Note: the PDK is modified. The flow below ran on IHP SG13G2 with a modified .lib file, in which the cells' delays, pin capacitances and power were randomly rescaled. The results are therefore not those of the original IHP SG13G2. The other PDK files (.lef, .gds, wire RC) are unchanged.

--- src/rtl/cube_pkg.sv ---
// Shared cube-solver definitions: colour codes, the colour-code width, a
// validity helper and the state encoding of the colour sample stabilizer.
// The capture FSM imports the same colour constants.
package cube_pkg;

  localparam int COLOR_W = 3;

  localparam logic [COLOR_W-1:0] CODE_W = 3'd0;
  localparam logic [COLOR_W-1:0] CODE_O = 3'd1;
  localparam logic [COLOR_W-1:0] CODE_G = 3'd2;
  localparam logic [COLOR_W-1:0] CODE_R = 3'd3;
  localparam logic [COLOR_W-1:0] CODE_B = 3'd4;
  localparam logic [COLOR_W-1:0] CODE_Y = 3'd5;

  // Codes 6 and 7 mean that the sensor saw no recognisable colour.
  function automatic logic is_valid_color(input logic [COLOR_W-1:0] code);
    return (code < 3'd6);
  endfunction

  typedef enum logic [1:0] {
    IDLE   = 2'd0,
    SETTLE = 2'd1,
    SAMPLE = 2'd2
  } stab_state_t;

endpackage

--- src/rtl/color_sample_stabilizer_sample_matcher.sv ---
// sample_matcher: remembers the previous corner/edge reading pair and counts
// consecutive identical valid pairs, saturating at MATCH_COUNT.
// match_done is combinational: it flags the strobe whose updated count
// reaches MATCH_COUNT, and corner_match/edge_match carry that pair.
module sample_matcher
  import cube_pkg::*;
#(
  parameter int MATCH_COUNT = 8
) (
  input  logic               clock,
  input  logic               reset_n,
  input  logic               clear,
  input  logic               sample_valid,
  input  logic [COLOR_W-1:0] corner_in,
  input  logic [COLOR_W-1:0] edge_in,
  output logic               match_done,
  output logic [COLOR_W-1:0] corner_match,
  output logic [COLOR_W-1:0] edge_match
);

  localparam int CW = $clog2(MATCH_COUNT + 1);
  localparam logic [CW-1:0] CNT_MAX = CW'(MATCH_COUNT);

  logic [CW-1:0]      cnt, cnt_next;
  logic [COLOR_W-1:0] prev_c, prev_c_next;
  logic [COLOR_W-1:0] prev_e, prev_e_next;
  logic               pair_ok, pair_same;

  assign pair_ok   = is_valid_color(corner_in) && is_valid_color(edge_in);
  assign pair_same = (corner_in == prev_c) && (edge_in == prev_e);

  // Next count and stored pair; clear has priority over an incoming strobe.
  always_comb begin
    cnt_next    = cnt;
    prev_c_next = prev_c;
    prev_e_next = prev_e;
    if (clear) begin
      cnt_next = '0;
    end else if (sample_valid) begin
      if (!pair_ok) begin
        cnt_next = '0;
      end else if ((cnt != '0) && pair_same) begin
        cnt_next = (cnt == CNT_MAX) ? cnt : cnt + CW'(1);
      end else begin
        cnt_next    = CW'(1);
        prev_c_next = corner_in;
        prev_e_next = edge_in;
      end
    end
  end

  assign match_done   = !clear && sample_valid && (cnt_next == CNT_MAX);
  assign corner_match = prev_c_next;
  assign edge_match   = prev_e_next;

  // Counter and previous-pair registers.
  always_ff @(posedge clock or negedge reset_n) begin
    if (!reset_n) begin
      cnt    <= '0;
      prev_c <= '0;
      prev_e <= '0;
    end else begin
      cnt    <= cnt_next;
      prev_c <= prev_c_next;
      prev_e <= prev_e_next;
    end
  end

endmodule

--- src/rtl/color_sample_stabilizer.sv ---
// color_sample_stabilizer: after a motors_done pulse, waits SETTLE_CYCLES,
// then waits for MATCH_COUNT consecutive identical valid corner/edge
// readings, latches them and pulses color_sensor_stable for one cycle.
// Optional macro COLOR_STABILIZER_TIMEOUT_EN adds a SAMPLE timeout that sets
// the sticky sample_timeout flag and retries from SETTLE.
// Handshake: motors_done and sample_valid are single-cycle strobes with no
// ready/backpressure; a strobe outside SAMPLE is dropped. color_sensor_stable
// is a one-cycle strobe qualifying corner_color/edge_color, which then hold
// until the next latch.
module color_sample_stabilizer
  import cube_pkg::*;
#(
  parameter int SETTLE_CYCLES  = 65000,
  parameter int MATCH_COUNT    = 8,
  parameter int CNT_W          = 17,
  parameter int TIMEOUT_CYCLES = 100000
) (
  input  logic                 clock,
  input  logic                 reset_n,
  input  logic                 motors_done,
  input  logic                 sample_valid,
  input  logic [COLOR_W-1:0]   corner_raw,
  input  logic [COLOR_W-1:0]   edge_raw,
  output logic [COLOR_W-1:0]   corner_color,
  output logic [COLOR_W-1:0]   edge_color,
  output logic                 color_sensor_stable,
  output logic                 busy,
  output logic                 sample_timeout,
  output logic [1:0]           state_dbg
);

  localparam logic [CNT_W-1:0] SETTLE_LAST = CNT_W'(SETTLE_CYCLES - 1);

  stab_state_t        state, state_next;
  logic [CNT_W-1:0]   cnt, cnt_next;
  logic               latch_en, stable_next;
  logic               match_clear, match_done;
  logic [COLOR_W-1:0] corner_match, edge_match;

  // Matcher only counts while sampling; any restart wipes its history.
  assign match_clear = (state != SAMPLE) || motors_done;

  sample_matcher #(.MATCH_COUNT(MATCH_COUNT)) u_matcher (
    .clock        (clock),
    .reset_n      (reset_n),
    .clear        (match_clear),
    .sample_valid (sample_valid),
    .corner_in    (corner_raw),
    .edge_in      (edge_raw),
    .match_done   (match_done),
    .corner_match (corner_match),
    .edge_match   (edge_match)
  );

`ifdef COLOR_STABILIZER_TIMEOUT_EN
  localparam logic [CNT_W-1:0] TIMEOUT_LAST = CNT_W'(TIMEOUT_CYCLES - 1);
  logic timeout_set;
  logic timeout_q;
`endif

  // Next-state logic; the shared counter counts down in SETTLE and up in
  // SAMPLE (timeout build only). motors_done always restarts the settle.
  always_comb begin
    state_next  = state;
    cnt_next    = cnt;
    latch_en    = 1'b0;
    stable_next = 1'b0;
`ifdef COLOR_STABILIZER_TIMEOUT_EN
    timeout_set = 1'b0;
`endif
    case (state)
      IDLE: begin
        if (motors_done) begin
          state_next = SETTLE;
          cnt_next   = SETTLE_LAST;
        end
      end
      SETTLE: begin
        if (motors_done) begin
          cnt_next = SETTLE_LAST;
        end else if (cnt == '0) begin
          state_next = SAMPLE;
          cnt_next   = '0;
        end else begin
          cnt_next = cnt - CNT_W'(1);
        end
      end
      SAMPLE: begin
        if (motors_done) begin
          state_next = SETTLE;
          cnt_next   = SETTLE_LAST;
        end else if (match_done) begin
          state_next  = IDLE;
          latch_en    = 1'b1;
          stable_next = 1'b1;
        end
`ifdef COLOR_STABILIZER_TIMEOUT_EN
        else if (cnt == TIMEOUT_LAST) begin
          state_next  = SETTLE;
          cnt_next    = SETTLE_LAST;
          timeout_set = 1'b1;
        end else begin
          cnt_next = cnt + CNT_W'(1);
        end
`endif
      end
      default: begin
        state_next = IDLE;
        cnt_next   = '0;
      end
    endcase
  end

  // State, counter, output latches and the stable pulse register.
  always_ff @(posedge clock or negedge reset_n) begin
    if (!reset_n) begin
      state               <= IDLE;
      cnt                 <= '0;
      corner_color        <= '0;
      edge_color          <= '0;
      color_sensor_stable <= 1'b0;
    end else begin
      state               <= state_next;
      cnt                 <= cnt_next;
      color_sensor_stable <= stable_next;
      if (latch_en) begin
        corner_color <= corner_match;
        edge_color   <= edge_match;
      end
    end
  end

`ifdef COLOR_STABILIZER_TIMEOUT_EN
  // Sticky timeout flag, only cleared by reset.
  always_ff @(posedge clock or negedge reset_n) begin
    if (!reset_n) begin
      timeout_q <= 1'b0;
    end else if (timeout_set) begin
      timeout_q <= 1'b1;
    end
  end
  assign sample_timeout = timeout_q;
`else
  assign sample_timeout = 1'b0;
`endif

  assign busy      = (state == SETTLE) || (state == SAMPLE);
  assign state_dbg = state;

endmodule

--- config.mk ---
export PLATFORM = ihp-sg13g2
export DESIGN_NAME = color_sample_stabilizer
export DESIGN_NICKNAME = d
export VERILOG_FILES = /design/src/rtl/cube_pkg.sv /design/src/rtl/color_sample_stabilizer_sample_matcher.sv /design/src/rtl/color_sample_stabilizer.sv
export SDC_FILE = /design/constraint.sdc
export NUM_CORES = 1
export LEC_CHECK = 0
export BUFFER_PORTS_ARGS = -buffer_cell sg13g2_buf_2
export CORE_MARGIN = 20
export CORE_UTILIZATION = 45
export CTS_CLUSTER_SIZE = 4
export DETAILED_ROUTE_END_ITERATION = 16
export HOLD_SLACK_MARGIN = 0.12
export LIB_FILES = /design/modified/sg13g2_stdcell_typ_1p20V_25C.lib
export PLACE_DENSITY = 0.78
export SYNTH_ARGS = -nofsm -noshare
export SYNTH_HDL_FRONTEND = slang
export SYNTH_SLANG_ARGS = --single-unit
--- constraint.sdc ---
create_clock -name clock -period 1.3 [get_ports clock]
set_clock_uncertainty 0.05 [all_clocks]
set_input_delay 0.325 -clock clock [delete_from_list [all_inputs] [get_ports clock]]
set_output_delay 0.325 -clock clock [all_outputs]
set_load 0.01 [all_outputs]
--- ihp-sg13g2_excerpts/config.mk ---
# From ihp-sg13g2/config.mk (excerpt)
# The design's config.mk overrides what is set with ?=.
export DONT_USE_CELLS += \
sg13g2_lgcp_1 \
sg13g2_sighold \
sg13g2_slgcp_1 \
sg13g2_dfrbp_2
export IO_PLACER_V ?= Metal2
export IO_PLACER_H ?= Metal3
export CORE_MARGIN ?= 17.5
export PLACE_DENSITY ?= 0.65
export MIN_ROUTING_LAYER    ?= Metal2
export MAX_ROUTING_LAYER    ?= Metal5
--- ihp-sg13g2_excerpts/tech.lef ---
# From ihp-sg13g2/lef/sg13g2_tech.lef (excerpt)
LAYER Metal1
  TYPE ROUTING ;
  DIRECTION HORIZONTAL ;
  PITCH 0.42 ;
  WIDTH 0.16 ;
END Metal1
LAYER Metal2
  TYPE ROUTING ;
  DIRECTION VERTICAL ;
  PITCH 0.48 ;
  WIDTH 0.20 ;
END Metal2
LAYER Metal3
  TYPE ROUTING ;
  DIRECTION HORIZONTAL ;
  PITCH 0.42 ;
  WIDTH 0.20 ;
END Metal3
LAYER Metal4
  TYPE ROUTING ;
  DIRECTION VERTICAL ;
  PITCH 0.48 ;
  WIDTH 0.20 ;
END Metal4
LAYER Metal5
  TYPE ROUTING ;
  DIRECTION HORIZONTAL ;
  PITCH 0.42 ;
  WIDTH 0.20 ;
END Metal5
# From ihp-sg13g2/lef/sg13g2_stdcell.lef (excerpt)
SITE CoreSite
  CLASS CORE ;
  SIZE 0.48 BY 3.78 ;
END CoreSite
--- ihp-sg13g2_excerpts/setRC.tcl ---
# From ihp-sg13g2/setRC.tcl (excerpt)
# Resistance in kohm and capacitance in pF, per um of wire. Final timing uses extracted values instead.
set_layer_rc -layer Metal2 -resistance 2.53519E-03 -capacitance 1.69121E-04
set_layer_rc -layer Metal3 -resistance 1.54329E-03 -capacitance 1.82832E-04
set_layer_rc -layer Metal4 -resistance 6.31424E-04 -capacitance 1.66454E-04
set_layer_rc -layer Metal5 -resistance 6.84051E-04 -capacitance 8.57431E-05
set_wire_rc -signal -resistance 2.07259E-03 -capacitance 1.73072E-04
set_wire_rc -clock -resistance 2.48603E-03 -capacitance 1.44812E-04
--- ihp-sg13g2_excerpts/modified/cells.lib ---
/* modified .lib (not the original values) */
/* An excerpt, not the whole library; the values are the modified ones that the flow read. Cells:
   for some kinds of gate, the type with the most total area after synthesis (run 1). It also covers
   part of the worst setup path after synthesis (run 1). Some of that path's arcs have their delay
   table, with only the index points near the path's slews and loads. Where several tables fit an
   arc's edges, the slowest sets its delay; tables that set no delay on this path are left out.
   Further tables are examples, with their first few index points only. Other cells, attributes and
   tables are omitted. */
/* /design/modified/sg13g2_stdcell_typ_1p20V_25C.lib (modified) */
library (sg13g2_stdcell_typ_1p20V_25C) {
  delay_model : table_lookup;
  capacitive_load_unit (1,pf);
  leakage_power_unit : "1pW";
  time_unit : "1ns";
  voltage_unit : "1V";
  nom_voltage : 1.2;
  power_lut_template (POWER_7x7ds1) {
    variable_1 : input_transition_time;
    variable_2 : total_output_net_capacitance;
  }
  lu_table_template (TIMING_DELAY_7x7ds1) {
    variable_1 : input_net_transition;
    variable_2 : total_output_net_capacitance;
  }
  power_lut_template (passive_POWER_7x1ds1) {
    variable_1 : input_transition_time;
  }
  cell (sg13g2_a21oi_1) {
    area : 9.072;
    cell_leakage_power : 208.348;
    pin (Y) {
      direction : "output";
      function : "!((A1*A2)+B1)";
      max_capacitance : 0.3;
      timing () {
        related_pin : "A1";
        timing_sense : negative_unate;
        timing_type : combinational;
        cell_rise (TIMING_DELAY_7x7ds1) {
          index_1 ("0.0186, 0.0966, 0.174");
          index_2 ("0.001, 0.0234, 0.039");
          values ( \
            "0.050663, 0.192999, 0.290235", \
            "0.0784596, 0.228055, 0.325749", \
            "0.0936755, 0.257528, 0.356465" \
          );
        }
      }
      internal_power () {
        related_pin : "B1";
        rise_power (POWER_7x7ds1) {
          index_1 ("0.0186, 0.0966");
          index_2 ("0.001, 0.0234");
          values ( \
            "0.00260164, 0.00312072", \
            "0.00253268, 0.00283201" \
          );
        }
      }
    }
    pin (A1) {
      direction : "input";
      capacitance : 0.00265225;
    }
    pin (A2) {
      direction : "input";
      capacitance : 0.00268355;
    }
    pin (B1) {
      direction : "input";
      capacitance : 0.0025329;
    }
  }
  cell (sg13g2_and2_1) {
    area : 9.072;
    cell_leakage_power : 243.57;
    pin (X) {
      direction : "output";
      function : "(A*B)";
      max_capacitance : 0.3;
      timing () {
        related_pin : "A";
        timing_sense : positive_unate;
        timing_type : combinational;
        cell_rise (TIMING_DELAY_7x7ds1) {
          index_1 ("0.0186, 0.0966");
          index_2 ("0.001, 0.0234");
          values ( \
            "0.0769051, 0.156695", \
            "0.114245, 0.195164" \
          );
        }
      }
    }
    pin (A) {
      direction : "input";
      capacitance : 0.00287309;
    }
    pin (B) {
      direction : "input";
      capacitance : 0.00286582;
    }
  }
  cell (sg13g2_buf_1) {
    area : 7.2576;
    cell_leakage_power : 244.904;
    pin (X) {
      direction : "output";
      function : "A";
      max_capacitance : 0.3;
    }
    pin (A) {
      direction : "input";
      capacitance : 0.00228602;
    }
  }
  cell (sg13g2_buf_4) {
    area : 14.5152;
    pin (X) {
      direction : "output";
      function : "A";
      max_capacitance : 1.2;
      timing () {
        related_pin : "A";
        timing_sense : positive_unate;
        timing_type : combinational;
        cell_fall (TIMING_DELAY_7x7ds1) {
          index_1 ("0.0186, 0.0966, 0.174");
          index_2 ("0.001, 0.0936");
          values ( \
            "0.0611957, 0.124113", \
            "0.0978482, 0.161754", \
            "0.122034, 0.187985" \
          );
        }
      }
    }
    pin (A) {
      direction : "input";
      capacitance : 0.00373917;
    }
  }
  cell (sg13g2_dfrbpq_1) {
    area : 48.9888;
    cell_leakage_power : 694.302;
    pin (Q) {
      direction : "output";
      function : "IQ";
      max_capacitance : 0.3;
      timing () {
        related_pin : "CLK";
        timing_sense : non_unate;
        timing_type : rising_edge;
        cell_rise (TIMING_DELAY_7x7ds1) {
          index_1 ("0.0186, 0.0966, 0.174");
          index_2 ("0.001, 0.0234");
          values ( \
            "0.175069, 0.248143", \
            "0.217149, 0.290866", \
            "0.245898, 0.31948" \
          );
        }
      }
    }
    pin (CLK) {
      direction : "input";
      capacitance : 0.00210496;
      internal_power () {
        rise_power (passive_POWER_7x1ds1) {
          index_1 ("0.0186, 0.0966, 0.174");
          values ( \
            "0.00850604, 0.00820859, 0.00822891" \
          );
        }
      }
    }
    pin (D) {
      direction : "input";
      capacitance : 0.00107891;
    }
    pin (RESET_B) {
      direction : "input";
      capacitance : 0.00386586;
    }
    ff (IQ,IQN) {
      clear : "RESET_B'";
      clocked_on : "CLK";
      next_state : "D";
    }
  }
  cell (sg13g2_inv_1) {
    area : 5.4432;
    cell_leakage_power : 95.7649;
    pin (Y) {
      direction : "output";
      function : "!(A)";
      max_capacitance : 0.3;
      timing () {
        related_pin : "A";
        timing_sense : negative_unate;
        timing_type : combinational;
        cell_rise (TIMING_DELAY_7x7ds1) {
          index_1 ("0.0186, 0.0966, 0.174");
          index_2 ("0.001, 0.0234");
          values ( \
            "0.0178913, 0.0738603", \
            "0.0346551, 0.11082", \
            "0.0430296, 0.140096" \
          );
        }
      }
    }
    pin (A) {
      direction : "input";
      capacitance : 0.00312552;
    }
  }
  cell (sg13g2_mux2_1) {
    area : 18.144;
    cell_leakage_power : 709.456;
    pin (X) {
      direction : "output";
      function : "(!S*A0)+(S*A1)";
      max_capacitance : 0.3;
      timing () {
        related_pin : "S";
        timing_sense : negative_unate;
        timing_type : combinational;
        when : "(A0 * !A1)";
        cell_fall (TIMING_DELAY_7x7ds1) {
          index_1 ("0.174, 0.3294");
          index_2 ("0.001, 0.0234");
          values ( \
            "0.206795, 0.277294", \
            "0.239447, 0.310046" \
          );
        }
      }
      internal_power () {
        related_pin : "S";
        rise_power (POWER_7x7ds1) {
          index_1 ("0.0186, 0.0966, 0.174");
          index_2 ("0.001, 0.0234, 0.039");
          values ( \
            "0.00798756, 0.00832249, 0.00834669", \
            "0.00790718, 0.00822512, 0.00827651", \
            "0.00787972, 0.00813536, 0.00818957" \
          );
        }
      }
    }
    pin (A0) {
      direction : "input";
      capacitance : 0.00266933;
    }
    pin (A1) {
      direction : "input";
      capacitance : 0.00276923;
    }
    pin (S) {
      direction : "input";
      capacitance : 0.0048483;
    }
  }
  cell (sg13g2_nand2_1) {
    area : 7.2576;
    cell_leakage_power : 120.243;
    pin (Y) {
      direction : "output";
      function : "!(A*B)";
      max_capacitance : 0.3;
    }
    pin (A) {
      direction : "input";
      capacitance : 0.00334768;
    }
    pin (B) {
      direction : "input";
      capacitance : 0.00345462;
    }
  }
  cell (sg13g2_nand3_1) {
    area : 9.072;
    pin (Y) {
      direction : "output";
      function : "!(A*B*C)";
      max_capacitance : 0.3;
      timing () {
        related_pin : "C";
        timing_sense : negative_unate;
        timing_type : combinational;
        cell_fall (TIMING_DELAY_7x7ds1) {
          index_1 ("0.0966, 0.174");
          index_2 ("0.001, 0.0234, 0.039");
          values ( \
            "0.0621697, 0.167822, 0.237893", \
            "0.0749168, 0.187637, 0.258632" \
          );
        }
      }
    }
    pin (A) {
      direction : "input";
      capacitance : 0.00334053;
    }
    pin (B) {
      direction : "input";
      capacitance : 0.00349101;
    }
    pin (C) {
      direction : "input";
      capacitance : 0.00345584;
    }
  }
  cell (sg13g2_nor2_1) {
    area : 7.2576;
    cell_leakage_power : 140.97;
    pin (Y) {
      direction : "output";
      function : "!(A+B)";
      max_capacitance : 0.3;
    }
    pin (A) {
      direction : "input";
      capacitance : 0.00319271;
    }
    pin (B) {
      direction : "input";
      capacitance : 0.00306501;
    }
  }
  cell (sg13g2_nor4_2) {
    area : 21.7728;
    pin (Y) {
      direction : "output";
      function : "!(A+B+C+D)";
      max_capacitance : 0.6;
      timing () {
        related_pin : "B";
        timing_sense : negative_unate;
        timing_type : combinational;
        cell_rise (TIMING_DELAY_7x7ds1) {
          index_1 ("0.0186, 0.0966, 0.174");
          index_2 ("0.001, 0.0468, 0.078");
          values ( \
            "0.0744814, 0.266846, 0.396006", \
            "0.0922404, 0.285536, 0.414954", \
            "0.103799, 0.300399, 0.430091" \
          );
        }
      }
    }
    pin (A) {
      direction : "input";
      capacitance : 0.00604682;
    }
    pin (B) {
      direction : "input";
      capacitance : 0.00600302;
    }
    pin (C) {
      direction : "input";
      capacitance : 0.00595566;
    }
    pin (D) {
      direction : "input";
      capacitance : 0.00581067;
    }
  }
  cell (sg13g2_o21ai_1) {
    area : 9.072;
    cell_leakage_power : 177.296;
    pin (Y) {
      direction : "output";
      function : "!((A1+A2)*B1)";
      max_capacitance : 0.3;
      timing () {
        related_pin : "A1";
        timing_sense : negative_unate;
        timing_type : combinational;
        cell_rise (TIMING_DELAY_7x7ds1) {
          index_1 ("0.0186, 0.0966");
          index_2 ("0.001, 0.0234");
          values ( \
            "0.0588205, 0.196792", \
            "0.0839065, 0.225308" \
          );
        }
      }
    }
    pin (A1) {
      direction : "input";
      capacitance : 0.00266352;
    }
    pin (A2) {
      direction : "input";
      capacitance : 0.00263907;
    }
    pin (B1) {
      direction : "input";
      capacitance : 0.00253561;
    }
  }
  cell (sg13g2_or2_1) {
    area : 9.072;
    pin (X) {
      direction : "output";
      function : "(A+B)";
      max_capacitance : 0.3;
      timing () {
        related_pin : "B";
        timing_sense : positive_unate;
        timing_type : combinational;
        cell_fall (TIMING_DELAY_7x7ds1) {
          index_1 ("0.0186, 0.0966");
          index_2 ("0.001, 0.0234");
          values ( \
            "0.084296, 0.147779", \
            "0.115617, 0.179949" \
          );
        }
      }
    }
    pin (A) {
      direction : "input";
      capacitance : 0.00190094;
    }
    pin (B) {
      direction : "input";
      capacitance : 0.00176878;
    }
  }
  cell (sg13g2_or4_1) {
    area : 14.5152;
    cell_leakage_power : 321.442;
    pin (X) {
      direction : "output";
      function : "(A+B+C+D)";
      max_capacitance : 0.3;
    }
    pin (A) {
      direction : "input";
      capacitance : 0.00199264;
    }
    pin (B) {
      direction : "input";
      capacitance : 0.00192281;
    }
    pin (C) {
      direction : "input";
      capacitance : 0.00189758;
    }
    pin (D) {
      direction : "input";
      capacitance : 0.00183436;
    }
  }
  cell (sg13g2_tielo) {
    area : 7.2576;
    cell_leakage_power : 119.167;
    pin (L_LO) {
      direction : "output";
      function : "0";
    }
  }
  cell (sg13g2_xnor2_1) {
    area : 14.5152;
    cell_leakage_power : 477.179;
    pin (Y) {
      direction : "output";
      function : "!(A^B)";
      max_capacitance : 0.3;
      timing () {
        related_pin : "A";
        timing_sense : non_unate;
        timing_type : combinational;
        cell_rise (TIMING_DELAY_7x7ds1) {
          index_1 ("0.0186, 0.0966, 0.174");
          index_2 ("0.001, 0.0234");
          values ( \
            "0.0620116, 0.212513", \
            "0.0934091, 0.249185", \
            "0.112914, 0.280858" \
          );
        }
      }
    }
    pin (A) {
      direction : "input";
      capacitance : 0.00500339;
    }
    pin (B) {
      direction : "input";
      capacitance : 0.0045286;
    }
  }
}
The following results are with the modified .lib, not the original.
# --- Yosys cells after proc, flatten, opt, wreduce, memory -nomap -nowiden ---
# Cells that the tools add are included.
word_totals:
  reg_bits: 36
  out_inout_bits: 11
op_classes:
  n_mux: 26
  addsub: 2
  n_reduce_logical: 13
  n_eq_ne: 12
  order_cmp: 2
ops:
  columns: ["cell", "count"]
  rows:
  - ["17-bit 2-to-1 mux", 3]
  - ["17-bit case mux with 2 select lines", 1]
  - ["3-bit 2-to-1 mux", 8]
  - ["4-bit 2-to-1 mux", 5]
  - ["17-bit zero test", 1]
  - ["17-bit by 1-bit subtractor with 17-bit output, second input constant", 1]
  - ["2-bit 2-to-1 mux", 5]
  - ["4-bit == test, second input constant", 2]
  - ["2-bit inequality test, second input constant", 4]
  - ["3-bit == test", 2]
  - ["3-bit < comparator, second input constant", 2]
  - ["2-bit case mux with 3 select lines", 1]
  - ["1-bit logical AND", 5]
  - ["4-bit by 1-bit adder with 4-bit output, second input constant", 1]
  - ["4-bit AND reduction", 1]
  - ["4-bit nonzero test", 1]
  - ["1-bit 2-to-1 mux", 3]
  - ["3-bit inequality test, second input constant", 1]
  - ["2-bit by 1-bit == test with 1-bit output, second input constant", 1]
  - ["2-bit == test, second input constant", 1]
  - ["2-bit zero test", 1]
  - ["1-bit logical OR", 2]
  - ["2-bit by 1-bit inequality test with 1-bit output, second input constant", 1]
  - ["2-bit OR reduction", 1]
  - ["1-bit zero test", 1]

# --- Depth between registers and ports, before layout ---
# Gate-level depths: netlist (run 1).
logic_depth:
  depth_word: 12
  mapped_depth: 7
  mapped_depth_nobuf: 5

# --- Cells and area by module ---
# Synthesis (run 1) repeated with hierarchy kept, for this count alone.
unflattened:
  cells_unflattened: 208
  hier_area_um2: 3632.4
modules_own_cells:
  columns: ["mod", "cells_each", "instances", "area_each_um2"]
  rows:
  - ["color_sample_stabilizer", 147, 1, 2592.7]
  - ["sample_matcher", 61, 1, 1039.6]

# --- Worst setup path after synthesis (run 1) ---
# Ideal clock, no wire load.
synth_path:
  path_type: "input to register"
  from: "in motors_done"
  to: "reg corner_color[0]"
  setup_slack_ps: -66
  cell_stages: 7
  t_arrival_ps: 1180
  required_time_ps: 1113
  path_buffers: 2
  setup_ps: 137
  cell_sequence: "buf_8 -> nor2_2 -> nand3_1 -> or2_1 -> buf_4 -> nor4_2 -> mux2_1"
synth_via:
  elab_chain_len: 7
  elab_cells_between_ends: 10
  classes_between: "1 x eq/ne; 5 x mux; 4 x reduce/logical"
synth_lines:
  columns: ["element", "line_no", "text"]
  rows:
  - ["start, declared", "color_sample_stabilizer.sv:20", "input logic motors_done,"]
  - ["1-bit logical OR", "color_sample_stabilizer.sv:41", "assign match_clear = (state != SAMPLE) || motors_done;"]
  - ["4-bit 2-to-1 mux or 1-bit zero test (tied branches)", "color_sample_stabilizer_sample_matcher.sv:37, color_sample_stabilizer_sample_matcher.sv:52", null]
  - ["4-bit == test or 1-bit logical AND (tied branches)", "color_sample_stabilizer_sample_matcher.sv:52", "assign match_done = !clear && sample_valid && (cnt_next == CNT_MAX);"]
  - ["1-bit logical AND", "color_sample_stabilizer_sample_matcher.sv:52", null]
  - ["1-bit 2-to-1 mux", "color_sample_stabilizer.sv:92", "end else if (match_done) begin"]
  - ["1-bit 2-to-1 mux *", "color_sample_stabilizer.sv:89", "if (motors_done) begin"]
  - ["1-bit 2-to-1 mux *", "color_sample_stabilizer.sv:71", "case (state)"]
  - ["named net latch_en", "color_sample_stabilizer.sv:36", "logic latch_en, stable_next;"]
  - ["end signal, assigned", "color_sample_stabilizer.sv:127", "corner_color <= corner_match;"]
  - ["end, declared", "color_sample_stabilizer.sv:24", "output logic [COLOR_W-1:0] corner_color,"]
# Mark *: on every way through the listed nets, which the timed path passes. The rest lies on a longest branch.
# A chain may end at the register's enable or synchronous reset.

# --- Final worst setup path (run 1) ---
layout_path:
  from: "reg state[0] (netlist: state_dbg[0])"
  to: "out busy"
layout_via:
  elab_chain_len: 2
  elab_cells_between_ends: 3
  classes_between: "2 x eq/ne; 1 x reduce/logical"
layout_lines:
  columns: ["element", "line_no", "text"]
  rows:
  - ["start, declared", "color_sample_stabilizer.sv:34", "stab_state_t state, state_next;"]
  - ["start signal, assigned", "color_sample_stabilizer.sv:123", "state <= state_next;"]
  - ["2-bit by 1-bit == test with 1-bit output or 2-bit == test (tied branches)", "color_sample_stabilizer.sv:147", "assign busy = (state == SETTLE) || (state == SAMPLE);"]
  - ["1-bit logical OR *", "color_sample_stabilizer.sv:147", null]
  - ["end, declared", "color_sample_stabilizer.sv:27", "output logic busy,"]
# Mark *: on every way between the ends. The rest lies on a longest branch, timed or not.

# --- The excerpt's cells in the synthesized netlist (run 1) ---
synth_cell_usage:
  columns: ["cell_type", "count", "area_um2"]
  rows:
  - ["dfrbpq_1", 36, 1763.6]
  - ["mux2_1", 13, 235.9]
  - ["a21oi_1", 21, 190.5]
  - ["o21ai_1", 16, 145.2]
  - ["nor2_1", 14, 101.6]
  - ["nand2_1", 13, 94.3]
  - ["xnor2_1", 6, 87.1]
  - ["nand3_1", 7, 63.5]
  - ["buf_1", 7, 50.8]
  - ["nor4_2", 2, 43.5]
  - ["or4_1", 3, 43.5]
  - ["inv_1", 7, 38.1]
  - ["and2_1", 4, 36.3]
  - ["or2_1", 2, 18.1]
  - ["buf_4", 1, 14.5]
  - ["tielo", 1, 7.3]
  - ["other types (15)", 55, 635.0]
  - ["total", 208, 3568.8]

# --- Cell delays on the worst setup path before layout (run 1) ---
# Ideal clock, no wire load.
synth_path_start:
  path_type: "input to register"
  input_arrival_ns: 0.3250
synth_arcs:
  columns: ["cell_type", "arc", "edge_in_out", "input_transition_ns", "load_pF", "cell_delay_ns"]
  rows:
  - ["buf_8", "A->X", "fall->fall", 0.0000, 0.0195, 0.0594]
  - ["nor2_2", "B->Y", "fall->rise", 0.0218, 0.0310, 0.0860]
  - ["nand3_1", "C->Y", "rise->fall", 0.1022, 0.0042, 0.0784]
  - ["or2_1", "B->X", "fall->fall", 0.0488, 0.0036, 0.1038]
  - ["buf_4", "A->X", "fall->fall", 0.0296, 0.0380, 0.0916]
  - ["nor4_2", "B->Y", "fall->rise", 0.0427, 0.0332, 0.2155]
  - ["mux2_1", "S->X", "rise->fall", 0.2349, 0.0011, 0.2199]
synth_path_end:
  t_arrival_ns: 1.1795
  required_time_ns: 1.1130
  setup_slack_ns: -0.0665

The following results are with the modified .lib, not the original.
==> key figures, run 1 <==
Power and ir drop
  – Max VDD drop: 4.81 mV
  – Power per Cell Area: 431 mW/mm²
  – Lkg Pwr: 439 nW

Yosys
  – Top post-synthesis cells by area: dfrbpq_1 (49%), mux2_1 (6.6%), a21oi_1 (5.3%), o21ai_1 (4.1%), a221oi_1 (2.8%)
  – Netlist Area Pre-Place: 0.00357 mm²
  – Sequential area share after synthesis: 49.4%
  – List of most frequent post-synthesis cells: dfrbpq_1 (36), a21oi_1 (21), o21ai_1 (16), nor2_1 (14)
  – Ys Warns: 1
  – Cell with the most instances after synthesis: dfrbpq_1
  – Synth Instances: 208
  – Synth top area share: 49.4%
  – Synth area leader: dfrbpq_1
  – Ys flop type: dfrbpq_1
  – Mapped Nets: 218
  – Register bit total from synthesis: 36
  – Synth cell types: 31
  – Syn_area_per_cell: 17.2 µm²

Drt
  – Initial DRC count: 130
  – Detailed Route WL: 6470 µm
  – Avg Vias per Cell: 6.49
  – First drt pass iteration count: 4
  – Metal3 WL: 2840 µm
  – Metal4 WL: 176 µm
  – Wire per inst: 24.0 µm
  – Vias: 1,752
  – WL Metal2: 3450 µm
  – Drt drc: 0
  – Antenna viol nets, final: 0

Timing
  – Setup ws final: 86.0 ps
  – Slew Viols, Final: 0
  – Final Cycle Share: 93.4%
  – Max-fanout violation count: 0
  – Setup violators final: 0
  – Setup TNS: 0 ps
  – Final hold slack: 271 ps
  – Slew of the pin with the lowest slew margin: 236 ps
  – Slew margin rel.: 90.6%
  – Final hold violation count: 0
  – Minimum clock period: 1210 ps
  – Max Freq: 824 MHz

Critical path
  – FF-to-FF setup slack: 90 ps
  – Worst Path Required: 930 ps
  – Reg-to-reg startpoint: cnt[4]
  – CP startpoint kind: register
  – Worst setup endpoint: busy
  – Worst R2R Path Depth: 6
  – Max FO, Critical Path: 8
  – Crit Path Category: reg2out
  – WP data arrival: 840 ps
  – Setup crit start: state_dbg[0]
  – Endpoint type of the worst setup path: output port
  – Reg-to-Reg End: cnt[15]

Floorplanning
  – Die Area: 0.0167 mm²
  – Initial Utilization: 48.3%
  – Die Ht: 129 µm
  – Num ports: 21
  – Well Taps: 0
  – Die width: 129 µm
  – CORE AREA: 0.00738 mm²
  – Row count: 22

Min path
  – HP Class: in2reg

Placed design
  – Post-detail-place hpwl: 4900 µm
  – Final GP Congestion: 0.481
  – Dpl ws: -68.2 ps
  – Count of input and output buffers: 19

Cells and area
  – Layout area overhead: 16.4%
  – Final nets: 278
  – Layout cell share with drive strength beyond 1: 15.6%
  – Inserted Diodes: 0

Run status
  – Status: finished clean

Global routing
  – Largest net degree at the start of global routing: 9
  – Remaining global-route overflow: 0
  – First-pass GRT wire length: 10,500 µm
  – Initial antenna violation count: 0
  – GRT Util Overall: 5.69%
  – Number of global-route vias before repair: 1,792

Clock tree
  – CTS root buf: buf_4
  – Clk sink count: 36
  – Clock buffer depth: 2
  – CTS tree: done
  – Clock-pin slew of the registers on the worst-case setup and hold paths: 40 ps
  – H-tree lvl count: 3
  – Num CTS Buffers: 9
  – Worst-skew pair later-pin latency: 220 ps

Job
  – Max cap viols: 0
==> worst min path at each step <==
stage / from / slack [ps] / to / cells after the start
after floorplan: cnt[3] / 230 / cnt[3] / 2
after global placement: cnt[3] / 260 / cnt[3] / 2
after detailed placement: cnt[16] / 260 / cnt[16] / 2
after CTS: sample_valid / 250 / u_matcher.cnt[0] / 3
after global routing: sample_valid / 270 / u_matcher.cnt[0] / 3
final: sample_valid / 270 / u_matcher.cnt[0] / 3
==> critical path, cell delays in order (launching register included) <==
cell and delay, ps:
dfrbpq_2 260, buf_4 140, xor2_1 120, buf_2 100
==> power by group <==
part | internal (W) | total [W] | switching [W]
sequential | 0.00111 | 0.00112 | 0.00000388
clock | 0.000365 | 0.000594 | 0.000230
combinational | 0.0000341 | 0.0000787 | 0.0000446
==> timing repair <==
item                                    CTS  global route
endpoints found under the setup margin    1             4
gates resized for setup                   2             2
setup buffers                             0             3
pin swaps                                 0             2
endpoints found under the hold margin     0             0
hold buffers                              0             0
==> area by class of cell <==
| class | count | area (µm²) |
|---|---|---|
| sequential | 36 | 1770 |
| timing repair buffer | 59 | 519 |
| clock buffer | 13 | 160 |
| multi-input combinational | 154 | 1660 |
| tie | 1 | 7.26 |
| fill | 418 | 3230 |
| inverter | 7 | 38.1 |
==> cell families (layout without fill, tap and decap cells) <==
| logic type | after synthesis | count (layout) | synth area share [%] |
|---|---|---|---|
| simple gates | 80 | 80 | 21.4 |
| mux | 13 | 13 | 6.61 |
| compound gates | 53 | 53 | 15.4 |
| flops | 36 | 36 | 49.4 |
| xor+xnor | 8 | 8 | 3.25 |
| other cells | 1 | 1 | 0.203 |
| buf+inv | 17 | 79 | 3.81 |
==> placed cells by master, fill, tap and decap left out <==
cell type / instances
nor4_1: 6
or2_1: 2
a22oi_1: 2
nor2_1: 14
and2_1: 4
inv_1: 7
a21oi_1: 21
nor2b_1: 5
xor2_1: 2
buf_1: 35
nand2b_1: 1
buf_2: 24
nand2_1: 13
or4_1: 3
nor3_1: 11
nand3_1: 7
mux2_1: 13
buf_8: 2
a21o_1: 7
dfrbpq_2: 2
tielo: 1
nand3b_1: 2
dfrbpq_1: 34
buf_4: 11
and3_1: 2
o21ai_1: 16
or3_1: 2
nor2_2: 1
xnor2_1: 6
nor4_2: 2
nand4_1: 5
a221oi_1: 7
==> registers in the layout, summed over array words and instances, names as in the netlist <==
register / count
u_matcher.cnt: 4
u_matcher.prev_e: 3
state_dbg: 2
color_sensor_stable: 1
u_matcher.prev_c: 3
edge_color: 3
cnt: 17
corner_color: 3
==> per-stage QoR <==
step	instance area (µm²)	instances	power, W	utilization [%]
floorplan	3570	208	0.00116	-
detailed placement	3960	254	0.00121	53.6
global route	4150	270	0.00186	56.2
finish	4150	270	0.00179	56.2
CTS	4120	267	0.00181	55.8
global placement	3960	254	0.00120	53.6
==> layer usage <==
layer,track usage (%),share of wire [%]
Metal2,14.9,53
Metal3,8.63,44
Metal4,0,2.7
Metal5,0,0
Note: power is estimated with default switching activity, not from simulation.
==> run 2, diff against run 1 <==
--- a/config.mk
+++ b/config.mk
@@ -12,7 +12,9 @@
 export DETAILED_ROUTE_END_ITERATION = 16
 export HOLD_SLACK_MARGIN = 0.12
 export LIB_FILES = /design/modified/sg13g2_stdcell_typ_1p20V_25C.lib
-export PLACE_DENSITY = 0.78
+export PLACE_DENSITY = 0.67
+export SLEW_MARGIN = 5
 export SYNTH_ARGS = -nofsm -noshare
 export SYNTH_HDL_FRONTEND = slang
+export SYNTH_HIERARCHICAL = 1
 export SYNTH_SLANG_ARGS = --single-unit
The following results are with the modified .lib, not the original.
==> key figures, run 2 <==
Run status
  – Status: finished clean

Power and ir drop
  – Lkg Pwr: 476 nW
  – Total Power: 0.00179 W
  – Power per Cell Area: 422 mW/mm²
  – Max VDD drop: 3.79 mV

Min path
  – Hold Path Depth: 2
  – Hold Path Sink: cnt[16]
  – Hold Startpoint: cnt[16]
  – HP Class: reg2reg

Drt
  – Wire per inst: 23.4 µm
  – Vias: 1,744
  – Drt drc: 0
  – Detailed Route WL: 6590 µm
  – Initial DRC count: 86
  – Antenna viol nets, final: 0
  – Avg Vias per Cell: 6.21
  – First drt pass iteration count: 4

Timing
  – Final hold violation count: 0
  – Final hold slack: 255 ps
  – Slew margin rel.: 91.5%
  – Final Cycle Share: 94.8%
  – Minimum clock period: 1230 ps
  – Max-fanout violation count: 0
  – Slew Viols, Final: 0
  – Setup violators final: 0
  – Slew of the pin with the lowest slew margin: 213 ps
  – Max Freq: 812 MHz

Critical path
  – Max FO, Critical Path: 7
  – CP startpoint kind: register
  – Buffers and inverters on the worst path: 1
  – FF-to-FF setup slack: 70 ps
  – Slowest cell on crit path: or4_2
  – Endpoint type of the worst setup path: register
  – WP data arrival: 1250 ps
  – Crit-path max cell delay: 260 ps
  – Worst R2R Path Depth: 6
  – Worst Path Required: 1320 ps
  – Worst path cell trace: or4_2 > nor2_2 > and4_1 > buf_4 > a21o_1 > a221oi_1
  – Reg-to-reg startpoint: cnt[8]
  – Crit Path Category: reg2reg
  – Reg-to-Reg End: cnt[2]
  – Crit path max-delay family: simple AND/OR/NAND/NOR gates

Floorplanning
  – CORE AREA: 0.00776 mm²
  – Initial Utilization: 46.8%
  – Die Area: 0.0169 mm²
  – Well Taps: 0
  – Row count: 23
  – Die Ht: 130 µm
  – Num ports: 21
  – Die width: 130 µm

Yosys
  – Sequential area share after synthesis: 48.6%
  – Synth top area share: 48.6%
  – Cell with the most instances after synthesis: dfrbpq_1
  – Ys flop type: dfrbpq_1
  – Register bit total from synthesis: 36
  – Ys Warns: 4
  – Netlist Area Pre-Place: 0.00363 mm²
  – Synth area leader: dfrbpq_1
  – Top post-synthesis cells by area: dfrbpq_1 (49%), mux2_1 (7.5%), a21oi_1 (4.5%), nor2_1 (4.4%), a221oi_1 (4.0%)
  – Mapped Nets: 218
  – Synth cell types: 33
  – Synth Instances: 208
  – Syn_area_per_cell: 17.5 µm²
  – List of most frequent post-synthesis cells: dfrbpq_1 (36), nor2_1 (22), a21oi_1 (18), mux2_1 (15), inv_1 (12)

Clock tree
  – Num CTS Buffers: 9
  – Hold_buf cts: 0
  – Worst-skew pair later-pin latency: 230 ps
  – Clock-pin slew of the registers on the worst-case setup and hold paths: 40 ps
  – CTS tree: done
  – Clock buffer depth: 2
  – Clk sink count: 36
  – CTS root buf: buf_4
  – H-tree lvl count: 3

Global routing
  – First-pass GRT wire length: 10,900 µm
  – Number of global-route vias before repair: 1,788
  – Initial antenna violation count: 0
  – GRT Util Overall: 5.68%
  – Remaining global-route overflow: 0
  – Largest net degree at the start of global routing: 9

Cells and area
  – Biggest register: cnt
  – Inserted Diodes: 0
  – Most frequent cells in the layout: buf_1 (46), dfrbpq_1 (35), buf_2 (26)
  – Commonest non-fill, non-tap cell in the layout: buf_1
  – Layout area overhead: 16.8%
  – Largest regs: cnt x17, u_matcher/cnt x4
  – Layout cell share with drive strength beyond 1: 17.8%
  – Max FFs per register: 17
  – Final nets: 289

Placed design
  – Post-detail-place hpwl: 5060 µm
  – Final GP Congestion: 0.486
  – Count of input and output buffers: 19

Job
  – Max cap viols: 0
[run 2: cell families (layout without fill, tap and decap cells)]
logic type	count (synthesis)	count (layout)	share of synthesized area, %
AND/OR/NAND/NOR	75	75	19.2
AO/OA/AOI/OAI	50	50	15.3
flip-flops	36	36	48.6
buffers and inverters	23	96	6.04
multiplexers	15	15	7.49
XOR/XNOR	8	8	3.20
other	1	1	0.200
[run 2: worst max path at each step]
stage / startpoint / endpoint / slack (ps) / cells after the start
floorplan: motors_done / corner_color[0] / -130 / 11
global placement: motors_done / edge_color[0] / -20 / 8
detailed placement: motors_done / corner_color[2] / -80 / 10
CTS: state_dbg[0] / busy / 10 / 3
global route: state_dbg[0] / edge_color[2] / -30 / 9
finish: cnt[8] / cnt[2] / 70 / 6
[run 2: area by class of cell]
class                           instances  area, µm²
Tie cell                                1       7.26
Inverter                               13       72.6
Sequential cell                        36       1770
Clock buffer                           13        160
Fill cell                             446       3520
Multi-Input combinational cell        148       1660
Timing Repair Buffer                   70        579
[run 2: what timing repair did]
action	in CTS	in global routing
endpoints found under the setup margin	0	16
gates resized for setup	0	9
hold endpoints to repair	0	0
setup buffers	0	4
[run 2: per-stage QoR]
stage	area, µm²	util [%]	setup TNS [ps]	instances	worst slack (ps)
after floorplan	3660	-	-765	208	-126
after global placement	4020	51.8	-143	264	-21.8
after detailed placement	4020	51.8	-490	264	-80.3
after CTS	4180	53.9	0	277	14.6
after global routing	4240	54.7	-95.7	281	-29.5
final	4240	54.7	0	281	68.0
[run 2: report_power, final]
part | switching (W) | internal [W]
sequential | 0.00000201 | 0.00111
combinational | 0.0000466 | 0.0000327
clock | 0.000229 | 0.000364
total | 0.000277 | 0.00151
[run 2: routing by layer]
layer / part of all wire [%] / vias up / wire length, µm / track usage, %
Metal5: 0 / - / 0 / 0
Metal4: 2.2 / 0 / 148 / 0
Metal3: 43 / 39 / 2850 / 8.79
Metal2: 54 / 784 / 3580 / 14.7
Metal1: - / 921 / - / -
[run 2: worst register-to-register path: cells and delay by family, from the launching register on]
kind / cells / stage delay, ps
flops: 1 / 210
compound gates: 2 / 170
buf+inv: 1 / 120
simple gates: 3 / 540
